File: config.mk
export PLATFORM = asap7
export DESIGN_NAME = c_mul_ctrl
export DESIGN_NICKNAME = d
export VERILOG_FILES = /design/src/rtl/c_mul_ctrl.sv
export SDC_FILE = /design/constraint.sdc
export NUM_CORES = 1
export LEC_CHECK = 0
export BUFFER_PORTS_ARGS = -buffer_cell BUFx4_ASAP7_75t_R
export CAP_MARGIN = 20
export CORE_UTILIZATION = 50
export CORNER = BC
export DETAILED_ROUTE_END_ITERATION = 12
export PLACE_DENSITY = 0.8
export RECOVER_POWER = 100
export SYNTH_ARGS = -nofsm -noshare
export SYNTH_HDL_FRONTEND = slang
export SYNTH_SLANG_ARGS = --single-unit
File: constraint.sdc
# times in ps, capacitances in fF
create_clock -name i_clk -period 510 [get_ports i_clk]
set_clock_uncertainty 5 [all_clocks]
set_input_delay 51 -clock i_clk [delete_from_list [all_inputs] [get_ports i_clk]]
set_output_delay 51 -clock i_clk [all_outputs]
set_load 1 [all_outputs]
File: src/rtl/c_mul_ctrl.sv
// Iterative radix-2 shift-add multiplier controller for RV32M MUL/MULH/MULHSU/MULHU.
// Holds the front of the pipeline via o_con_mulpause while the 32 iterations run.
`timescale 1ns/1ps
module c_mul_ctrl #(
    parameter int unsigned W = 32
) (
    input  logic         i_clk,
    input  logic         i_rst,
    input  logic         i_valid,
    input  logic [1:0]   i_op,
    input  logic [W-1:0] i_rs1,
    input  logic [W-1:0] i_rs2,
    input  logic         i_flush,
    output logic         o_con_mulpause,
    output logic [W-1:0] o_result,
    output logic         o_done
);
    localparam int unsigned CntW = $clog2(W);

    typedef enum logic [1:0] {StIdle, StCalc, StDone} state_e;

    state_e          state_q, state_d;
    logic [CntW-1:0] cnt_q, cnt_d;
    logic [2*W-1:0]  acc_q, acc_d;
    logic [W-1:0]    mag1_q, mag1_d;
    logic            neg_q, neg_d;
    logic [1:0]      op_q, op_d;
    logic [W-1:0]    result_q, result_d;

    logic            rs1_neg, rs2_neg;
    logic [W-1:0]    rs1_mag, rs2_mag;
    logic [W:0]      sum;
    logic [2*W-1:0]  acc_step;
    logic [2*W-1:0]  prod;

    always_comb begin
        // rs1 is signed for every op but MULHU; rs2 only for MUL/MULH.
        rs1_neg = (i_op != 2'b11) & i_rs1[W-1];
        rs2_neg = ~i_op[1] & i_rs2[W-1];
        rs1_mag = rs1_neg ? (~i_rs1 + 1'b1) : i_rs1;
        rs2_mag = rs2_neg ? (~i_rs2 + 1'b1) : i_rs2;

        // The carry of the add lands in hi's MSB after the shift, so the carry flop is implicit.
        sum      = {1'b0, acc_q[2*W-1:W]} + (acc_q[0] ? {1'b0, mag1_q} : '0);
        acc_step = {sum, acc_q[W-1:1]};
        prod     = neg_q ? (~acc_step + 1'b1) : acc_step;
    end

    always_comb begin
        state_d  = state_q;
        cnt_d    = cnt_q;
        acc_d    = acc_q;
        mag1_d   = mag1_q;
        neg_d    = neg_q;
        op_d     = op_q;
        result_d = result_q;

        unique case (state_q)
            StIdle: begin
                if (i_valid) begin
                    state_d = StCalc;
                    cnt_d   = '0;
                    acc_d   = {{W{1'b0}}, rs2_mag};
                    mag1_d  = rs1_mag;
                    neg_d   = rs1_neg ^ rs2_neg;
                    op_d    = i_op;
                end
            end
            StCalc: begin
                acc_d = acc_step;
                cnt_d = cnt_q + 1'b1;
                if (cnt_q == CntW'(W - 1)) begin
                    state_d  = StDone;
                    result_d = (op_q == 2'b00) ? prod[W-1:0] : prod[2*W-1:W];
                end
            end
            StDone:  state_d = StIdle;
            default: state_d = StIdle;
        endcase

        if (i_flush) begin
            state_d  = StIdle;
            result_d = result_q;
        end
    end

    always_ff @(posedge i_clk or posedge i_rst) begin
        if (i_rst) begin
            state_q  <= StIdle;
            cnt_q    <= '0;
            acc_q    <= '0;
            mag1_q   <= '0;
            neg_q    <= 1'b0;
            op_q     <= 2'b00;
            result_q <= '0;
        end else begin
            state_q  <= state_d;
            cnt_q    <= cnt_d;
            acc_q    <= acc_d;
            mag1_q   <= mag1_d;
            neg_q    <= neg_d;
            op_q     <= op_d;
            result_q <= result_d;
        end
    end

    assign o_con_mulpause = ~i_flush & (((state_q == StIdle) & i_valid) | (state_q == StCalc));
    assign o_result       = result_q;
    assign o_done         = (state_q == StDone);

endmodule
==> flow_metrics.tcl, run 1 <==
set metrics [dict create \
    grt_max_degree 71 \
    cp_top_family "simple AND/OR/NAND/NOR gates" \
    cp.required_ps 552 \
    r2r-start "acc_q[0]$_DFFE_PP0P_" \
    synth_top_area_frac 0.259 \
    max_stage_delay_ps 59 \
    ioPinCount 104 \
    die_y_um 22.1 \
    netlist_top_cells_count "AO21x1, DFFASRHQNx1, BUFx2" \
    path_buf_inv 1 \
    synthFlopType "DFFASRHQNx1" \
    seq_area_frac_synth 0.259 \
    postLayoutCellArea_um2 219 \
    r2r_slack_ps 45 \
    wl_per_cell_um 2.46 \
    cts_sinks 138 \
    avgSynthCellArea_um2 0.128 \
    dp_hpwl_um 3550 \
    yosysTopAreaCell "DFFASRHQNx1" \
    avgViaCountPerCell 8.37 \
    worstSetupPathType "reg -> reg" \
    clock_tree.root_cell "BUFx4" \
    hold_start "i_rs1[26]" \
    worstHoldPathCells 3 \
    totalWireLength_um 4620 \
    vdd_ir_drop_max_v 0.00462 \
    timing.final.crit_share 0.911 \
    final_nets 1787 \
    first_global_vias 13500 \
    cp_slowest_cell "DFFASRHQNx1" \
    wl_m4_um 514 \
    async_flop_share 1.00 \
    drt_iter0_drc 402 \
    cp.depth 15 \
    insertion_delay_ps 64 \
    leakagePower_uw 0.132 \
    antenna_left 0 \
    cp.arrival_ps 507 \
    wl_m3_um 2280 \
    busiest_layer "M2" \
    synth_area_leaders "DFFASRHQNx1, XNOR2x2, AO21x1" \
    wl_m2_um 1700 \
    vias 15700 \
    fmax_ghz 2.15 \
    maxCapViolCount 1 \
    layout-drive-gt1-share 0.337 \
    crit_fanout 7 \
    syn_inst 1578 \
    n_antenna_cell 0 \
    r2r_end "o_result[30]$_DFFE_PP0P_" \
    placed_cell_area_um2 214 \
    fin_setup_tns_ps 0 \
    die-area_um2 488 \
    tritoncts "built" \
    slew_viol_final 55 \
    r2r_cells 15 \
    track_usage 0.114 \
    rows 74 \
    grt_pass1_wl_um 7140 \
    whs_endpoint "mag1_q[26]$_DFFE_PP0P_" \
    cts_buffer_depth 2 \
    syn_to_final_growth_pct 8.57 \
    post-synth-top-count-cell "AO21x1" \
    drcViolationCount 0 \
    grt_overflow 0 \
    core_area_um2 400 \
    ys_ff_latch 138 \
    start_util 0.505 \
    grt_util_m3 0.227 \
    n_fill_cell 2039 \
    die_w_um 22.1 \
    setup-violations-final 0 \
    critPathLaunchType "flop" \
    cts_resized 0 \
    slew_headroom -0.198 \
    layout_min_cycle_time_ps 465 \
    synth_area_um2 202 \
    yosys_warnings 1 \
    m2_usage 0.279 \
    final_hold_viol_count 0 \
    worstMarginPinSlew_ps 383 \
    portBuffers 103 \
    violations "max-capacitance violations, max-slew violations" \
    outcome "finished, violations left" \
    gp_congestion 0.642 \
    power.density_nw_per_um2 13200 \
    grtUsagem4 0.0224 \
    cts.clk_slew.worst_paths_ps 12 \
    rsz0062_at_grt "no" \
    cts_made_buffers 17 \
    end_kind "flop" \
    synth.distinct_cells 38 \
    firstDrtPassIters 4 \
    path_cells "OR3x1, INVx1, FAx1, OR4x1, OAI21x1, OA21x2, AO21x1, AO221x1, XNOR2x2, AND4x1, AND4x1, AND5x1, OAI21x1, AO21x1, AOI22x1" \
    hp-class "in -> reg" \
    htree_levels 4 \
]
[cell usage in the layout, fill, tap and decap left out, types with 8 or more instances in the layout]
master / netlist / final
AO21x1: 150 / 150
DFFASRHQNx1: 138 / 138
TIEHIx1: 1 / 138
OA21x2: 112 / 112
BUFx4: 0 / 104
XNOR2x2: 97 / 97
OR3x1: 94 / 94
INVx1: 92 / 92
NAND2x1: 85 / 85
AND3x1: 74 / 73
OAI21x1: 73 / 73
XOR2x2: 66 / 66
NOR2x1: 56 / 56
AND2x2: 52 / 52
AND4x1: 48 / 48
OR2x2: 41 / 41
OAI22x1: 37 / 37
AOI21x1: 29 / 29
OA211x2: 27 / 27
OR4x1: 26 / 26
AND5x1: 22 / 22
BUFx10: 0 / 16
AO221x1: 15 / 15
BUFx2: 137 / 15
OR5x1: 13 / 13
AO32x1: 12 / 12
NAND3x1: 11 / 11
OA33x2: 9 / 9
NOR3x1: 9 / 9
AO31x2: 8 / 8
[kinds of logic (layout without fill, tap and decap cells)]
kind of cell	count (synthesis)	after routing	synth area share
simple gates	531	531	0.248
compound gates	508	508	0.289
buf+inv	229	243	0.0694
xor+xnor	163	163	0.129
flops	138	138	0.259
fa+ha+maj	8	8	0.00556
other cells	1	138	0.000217
[repair_timing]
item	in CTS	in global routing
hold buffers	2	2
setup buffers	0	0
endpoints found under the hold margin	2	10
[how the worst max path moves through the flow]
stage                               from                       end  slack [ps]
floorplan           acc_q[0]$_DFFE_PP0P_  o_result[30]$_DFFE_PP0P_           5
global placement                i_rs1[3]    mag1_q[30]$_DFFE_PP0P_          46
detailed placement              i_rs1[3]    mag1_q[30]$_DFFE_PP0P_          42
CTS                 acc_q[0]$_DFFE_PP0P_  o_result[30]$_DFFE_PP0P_          47
global route        acc_q[0]$_DFFE_PP0P_  o_result[30]$_DFFE_PP0P_          32
finish              acc_q[0]$_DFFE_PP0P_  o_result[30]$_DFFE_PP0P_          45
[metal layers]
metal / vias to the layer above / share of wire
M1: 5805 / -
M2: 8711 / 0.37
M3: 1081 / 0.49
M4: 112 / 0.11
M5: 0 / 0.027
M6: 0 / 0
M7: - / 0
[layout make-up]
type	count	area, µm²	area share
Clock buffer	24	4.34	0.0198
Timing Repair Buffer	119	11.9	0.0543
Tie cell	138	6.04	0.0275
Tap cell	148	4.32	0.0197
Clock inverter	8	0.714	0.00326
Sequential cell	138	52.3	0.239
Multi-Input combinational cell	1210	136	0.618
Inverter	92	4.02	0.0184
[through the flow]
step / hold WS (ps) / setup slack (ps) / util / total power (µW) / cells
2_1_floorplan: 31.9 / 4.51 / - / 2300 / 1715
3_3_place_gp: 34.3 / 46.1 / 0.535 / 2450 / 1840
3_5_place_dp: 34.3 / 41.9 / 0.535 / 2470 / 1840
4_1_cts: 0.472 / 47.2 / 0.548 / 2890 / 1874
5_1_grt: 0.990 / 31.9 / 0.548 / 2990 / 1877
6_report: 4.66 / 45.3 / 0.548 / 2900 / 1877
[flip-flops by register name, summed over array words and instances, names as in the netlist]
name / cells
acc_q: 64
cnt_q: 5
mag1_q: 32
neg_q: 1
o_result: 32
op_q: 2
state_q: 2
[power breakdown]
part	switching, µW	internal [µW]
logic	883	924
clock network	175	242
registers	223	456
[worst register-to-register path: stages (launching register included)]
cell and delay [ps]:
DFFASRHQNx1 59, OR3x1 37, INVx1 16, FAx1 32
OR4x1 35, OAI21x1 11, OA21x2 21, AO21x1 25
AO221x1 32, XNOR2x2 27, AND4x1 36, AND4x1 38
AND5x1 36, OAI21x1 8, AO21x1 21, AOI22x1 10
(Power assumes the default switching activity.)
==> inputs of run 2 (changes only) <==
--- a/config.mk
+++ b/config.mk
@@ -12,6 +12,7 @@
 export DETAILED_ROUTE_END_ITERATION = 12
 export PLACE_DENSITY = 0.8
 export RECOVER_POWER = 100
+export REMOVE_ABC_BUFFERS = 1
 export SYNTH_ARGS = -nofsm -noshare
 export SYNTH_HDL_FRONTEND = slang
 export SYNTH_SLANG_ARGS = --single-unit
==> flow_metrics.tcl, run 2 (synthesis results as in run 1) <==
set metrics [dict create \
    track_usage 0.111 \
    final_nets 1786 \
    die_y_um 22.1 \
    grt_max_degree 106 \
    antenna_left 0 \
    cp.required_ps 559 \
    hp-class "in -> reg" \
    firstDrtPassIters 4 \
    fmax_ghz 1.98 \
    rows 74 \
    maxCapViolCount 2 \
    final_cell_mix "AO21x1, DFFASRHQNx1, TIEHIx1" \
    crit_top_cell "AND5x1" \
    end_kind "flop" \
    grt_overflow 0 \
    p_sw_uw 1280 \
    critPathLaunchType "flop" \
    vias 15700 \
    cp_slowest_cell "OR5x1" \
    die_w_um 22.1 \
    core_area_um2 400 \
    drt_iter0_drc 508 \
    avgViaCountPerCell 8.35 \
    p_total_uw 2900 \
    ioPinCount 104 \
    totalWireLength_um 4510 \
    tritoncts "built" \
    cp.arrival_ps 556 \
    holdWs_ps 3.91 \
    worstMarginPinSlew_ps 398 \
    start_util 0.505 \
    final_hold_viol_count 0 \
    final_common_cell "AO21x1" \
    vdd_ir_drop_max_v 0.00463 \
    n_fill_cell 2050 \
    max_stage_delay_ps 68 \
    power_frac_clock 0.148 \
    leakagePower_uw 0.132 \
    die-area_um2 488 \
    slew_headroom -0.244 \
    cp_top_family "simple AND/OR/NAND/NOR gates" \
    cts_buffer_depth 2 \
    n_antenna_cell 0 \
    first_global_vias 14100 \
    grt_pass1_wl_um 7060 \
    syn_to_final_growth_pct 8.64 \
    gp_congestion 0.606 \
    path_buf_inv 1 \
    postLayoutCellArea_um2 219 \
    postCtsSetupRepairBufs 0 \
    largest-register "acc_q" \
    placed_cell_area_um2 214 \
    cts_sinks 138 \
    layout-drive-gt1-share 0.337 \
    setup-violations-final 0 \
    layout_min_cycle_time_ps 506 \
    cts_resized 0 \
    htree_levels 4 \
    path_cells "BUFx6f, OR5x1, AND3x1, OR2x2, OR3x1, NAND2x1, XNOR2x2, AND5x1, AND5x1, AND5x1, OR3x1, OAI22x1" \
    p_int_uw 1630 \
    outcome "finished, violations left" \
    final_core_util 0.548 \
    rsz0062_at_grt "no" \
    violations "max-capacitance violations, max-slew violations" \
    clock_tree.root_cell "BUFx4" \
    cts.clk_slew.worst_paths_ps 13 \
    drcViolationCount 0 \
    dp_hpwl_um 3340 \
    p_seq_frac 0.231 \
    power.density_nw_per_um2 13200 \
    cts_made_buffers 17 \
    timing.final.crit_share 0.992 \
    crit_fanout 105 \
    netSwitchingFraction 0.440 \
    cts_hold_buf 3 \
    slew_viol_final 113 \
    wl_per_cell_um 2.40 \
    insertion_delay_ps 66 \
    largest_register_ffs 64 \
    portBuffers 103 \
    worstSetupPathType "reg -> reg" \
    p_comb_frac 0.620 \
]
[run 2: cell count changes in the layout (fill, tap and decap cells not counted), sizes merged]
cell	previous run	this run
INV	100	101
CKINVDC	0	1
BUF	143	140
[run 2: stage by stage]
stage                     setup TNS [ps]  instances  setup slack (ps)
final                                  0       1876              3.88
after floorplan                   -10756       1578              -284
after global routing                   0       1876              10.2
after CTS                              0       1875              40.6
after global placement                 0       1840              35.0
after detailed placement               0       1840              34.4
[run 2: worst register-to-register path, stage by stage (launching register included)]
cell and delay, ps:
DFFASRHQNx1 60, BUFx6f 31, OR5x1 144, AND3x1 28, OR2x2 23, OR3x1 27
NAND2x1 14, XNOR2x2 32, AND5x1 44, AND5x1 34, AND5x1 29, OR3x1 14
OAI22x1 9
[run 2: path summary, 6_finish.rpt]
kind / start / to / slack [ps] / cells past startpoint
worst max-delay path: acc_q[0]$_DFFE_PP0P_ / o_result[31]$_DFFE_PP0P_ / 4 / 12
worst min-delay path: i_rs1[0] / mag1_q[0]$_DFFE_PP0P_ / 4 / 2
worst max register to register: acc_q[0]$_DFFE_PP0P_ / o_result[31]$_DFFE_PP0P_ / 4 / 12
worst min register to register: o_result[30]$_DFFE_PP0P_ / o_result[30]$_DFFE_PP0P_ / 35 / 1
max in group asynchronous: i_rst / mag1_q[25]$_DFFE_PP0P_ / 220 / 3
min in group asynchronous: i_rst / acc_q[5]$_DFFE_PP0P_ / 70 / 2
[run 2: cell type report]
| class | instances | area [µm²] | share of cell area |
|---|---|---|---|
| clock buffer | 22 | 4.20 | 0.0191 |
| clock inverter | 10 | 1.17 | 0.00532 |
| inverter | 92 | 4.02 | 0.0183 |
| multi-input combinational | 1210 | 136 | 0.618 |
| sequential | 138 | 52.3 | 0.238 |
| tap | 148 | 4.32 | 0.0197 |
| tie | 138 | 6.04 | 0.0275 |
| timing repair buffer | 118 | 11.8 | 0.0536 |
[run 2: routing by layer]
metal / track usage / part of all wire / wire [µm]
M2: 0.257 / 0.35 / 1580
M6: 0 / 0 / 0
M3: 0.231 / 0.51 / 2320
M7: 0 / 0 / 0
M4: 0.0302 / 0.12 / 527
M5: 0.0214 / 0.020 / 92
[run 2: power by group through the flow]
stage | Sequential [µW] | Combinational (µW) | Clock, µW
after floorplan | 674 | 1590 | 0
after global placement | 672 | 1750 | 0
after detailed placement | 675 | 1770 | 0
after CTS | 668 | 1780 | 433
after global routing | 681 | 1850 | 447
final | 671 | 1800 | 431
==> inputs of run 3 (changes only) <==
--- a/config.mk
+++ b/config.mk
@@ -5,12 +5,12 @@
 export SDC_FILE = /design/constraint.sdc
 export NUM_CORES = 1
 export LEC_CHECK = 0
-export BUFFER_PORTS_ARGS = -buffer_cell BUFx4_ASAP7_75t_R
 export CAP_MARGIN = 20
 export CORE_UTILIZATION = 50
 export CORNER = BC
 export DETAILED_ROUTE_END_ITERATION = 12
-export PLACE_DENSITY = 0.8
+export DONT_BUFFER_PORTS = 1
+export PLACE_DENSITY = 0.78
 export RECOVER_POWER = 100
 export REMOVE_ABC_BUFFERS = 1
 export SYNTH_ARGS = -nofsm -noshare
==> flow_metrics.tcl, run 3 (synthesis results as in run 1) <==
set metrics [dict create \
    firstDrtPassIters 4 \
    drcViolationCount 0 \
    slew_viol_final 0 \
    final_nets 1760 \
    critPathLaunchType "flop" \
    start_util 0.505 \
    cts_sinks 138 \
    setup-violations-final 0 \
    holdWs_ps 3.49 \
    cp.arrival_ps 552 \
    layout-drive-gt1-share 0.327 \
    final_common_cell "AO21x1" \
    htree_levels 4 \
    cp.required_ps 555 \
    vias 15700 \
    largest-register "acc_q" \
    wl_per_cell_um 2.54 \
    die-area_um2 488 \
    layout_setup_ws_ps 3.33 \
    grt_overflow 0 \
    timing.final.crit_share 0.993 \
    worstHoldPathCells 3 \
    insertion_delay_ps 68 \
    slew_headroom 0.109 \
    totalWireLength_um 4710 \
    antenna_left 0 \
    end_kind "flop" \
    postCtsSetupRepairBufs 0 \
    syn_to_final_growth_pct 6.55 \
    rows 74 \
    cts_buffer_depth 2 \
    power.density_nw_per_um2 13400 \
    maxCapViolCount 0 \
    grt_max_degree 85 \
    gp_congestion 0.585 \
    n_antenna_cell 0 \
    grt_pass1_wl_um 7210 \
    drt_iter0_drc 343 \
    final_core_util 0.538 \
    die_y_um 22.1 \
    layout_min_cycle_time_ps 507 \
    vdd_ir_drop_max_v 0.00441 \
    worstSetupPathType "reg -> reg" \
    final_hold_viol_count 0 \
    cts_resized 0 \
    track_usage 0.115 \
    worstMarginPinSlew_ps 285 \
    hp-class "in -> reg" \
    dp_hpwl_um 3400 \
    final_cells 1850 \
    final_cell_mix "AO21x1, DFFASRHQNx1, TIEHIx1" \
    portBuffers 0 \
    first_global_vias 13900 \
    largest_register_ffs 64 \
    avgViaCountPerCell 8.49 \
    r2r-start "acc_q[0]$_DFFE_PP0P_" \
    crit_fanout 84 \
    outcome "completed" \
    die_w_um 22.1 \
    r2r_cells 13 \
    clock_tree.root_cell "BUFx4" \
    fmax_ghz 1.97 \
    hold_start "i_rs1[19]" \
    leakagePower_uw 0.127 \
    r2r_slack_ps 3 \
    pre_cts_slack_ps 46.3 \
    cts_made_buffers 17 \
    tritoncts "built" \
    r2r_end "o_result[30]$_DFFE_PP0P_" \
    ioPinCount 104 \
    placed_cells 1739 \
    cts.clk_slew.worst_paths_ps 13 \
    rsz0062_at_grt "no" \
    core_area_um2 400 \
    whs_endpoint "mag1_q[19]$_DFFE_PP0P_" \
    n_fill_cell 2011 \
]
## run 3: changes by cell type in the layout (fill, tap and decap cells not counted), sizes merged
cell,before,now
BUF,140,112
CKINVDC,1,3
## run 3: critical path, cell delays in order (launching register included)
cell	delay, ps
DFFASRHQNx1	64
BUFx6f	31
AO21x1	38
AND3x1	17
OA33x2	29
OA211x2	32
AO32x1	30
XNOR2x2	27
AND4x1	37
AND4x1	38
AND5x1	35
OAI21x1	8
AO21x1	19
AOI22x1	10
## run 3: worst max-delay path by stage
stage	end	cells after the start	startpoint
2_1_floorplan	o_result[30]$_DFFE_PP0P_	12	acc_q[0]$_DFFE_PP0P_
6_report	o_result[30]$_DFFE_PP0P_	13	acc_q[0]$_DFFE_PP0P_
4_1_cts	o_result[30]$_DFFE_PP0P_	15	acc_q[0]$_DFFE_PP0P_
5_1_grt	o_result[30]$_DFFE_PP0P_	13	acc_q[0]$_DFFE_PP0P_
3_3_place_gp	mag1_q[30]$_DFFE_PP0P_	12	i_rs1[4]
3_5_place_dp	o_result[30]$_DFFE_PP0P_	15	acc_q[0]$_DFFE_PP0P_
## run 3: timing repair
| action | in CTS | in global routing |
|---|---|---|
| hold buffers | 77 | 2 |
| hold endpoints to repair | 102 | 2 |
| endpoints found under the setup margin | 0 | 0 |
## run 3: area by class of cell
cell class	count	area (µm²)	area share
multi-input combinational	1210	136	0.630
sequential	138	52.3	0.243
timing repair buffer	92	6.95	0.0323
tie	138	6.04	0.0281
tap	148	4.32	0.0201
clock buffer	20	4.07	0.0189
inverter	92	4.02	0.0187
clock inverter	12	1.82	0.00847
## run 3: metal layers
metal | vias to the layer above | GRT usage | routed length (µm)
M1 | 5751 | - | -
M2 | 8697 | 0.265 | 1610
M3 | 1135 | 0.242 | 2420
M4 | 113 | 0.0307 | 566
M5 | 7 | 0.0206 | 100
M6 | 0 | 0 | 7
M7 | - | 0 | 0
## run 3: power by group
group / switching [µW] / internal [µW]
clock network: 198 / 243
logic: 861 / 917
registers: 218 / 455
## run 3: through the flow
stage	area [µm²]	TNS [ps]	power, µW
2_1_floorplan	198	-10756	2270
3_3_place_gp	204	0	2400
3_5_place_dp	204	0	2410
4_1_cts	216	0	2870
5_1_grt	215	0	2970
6_report	215	0	2890
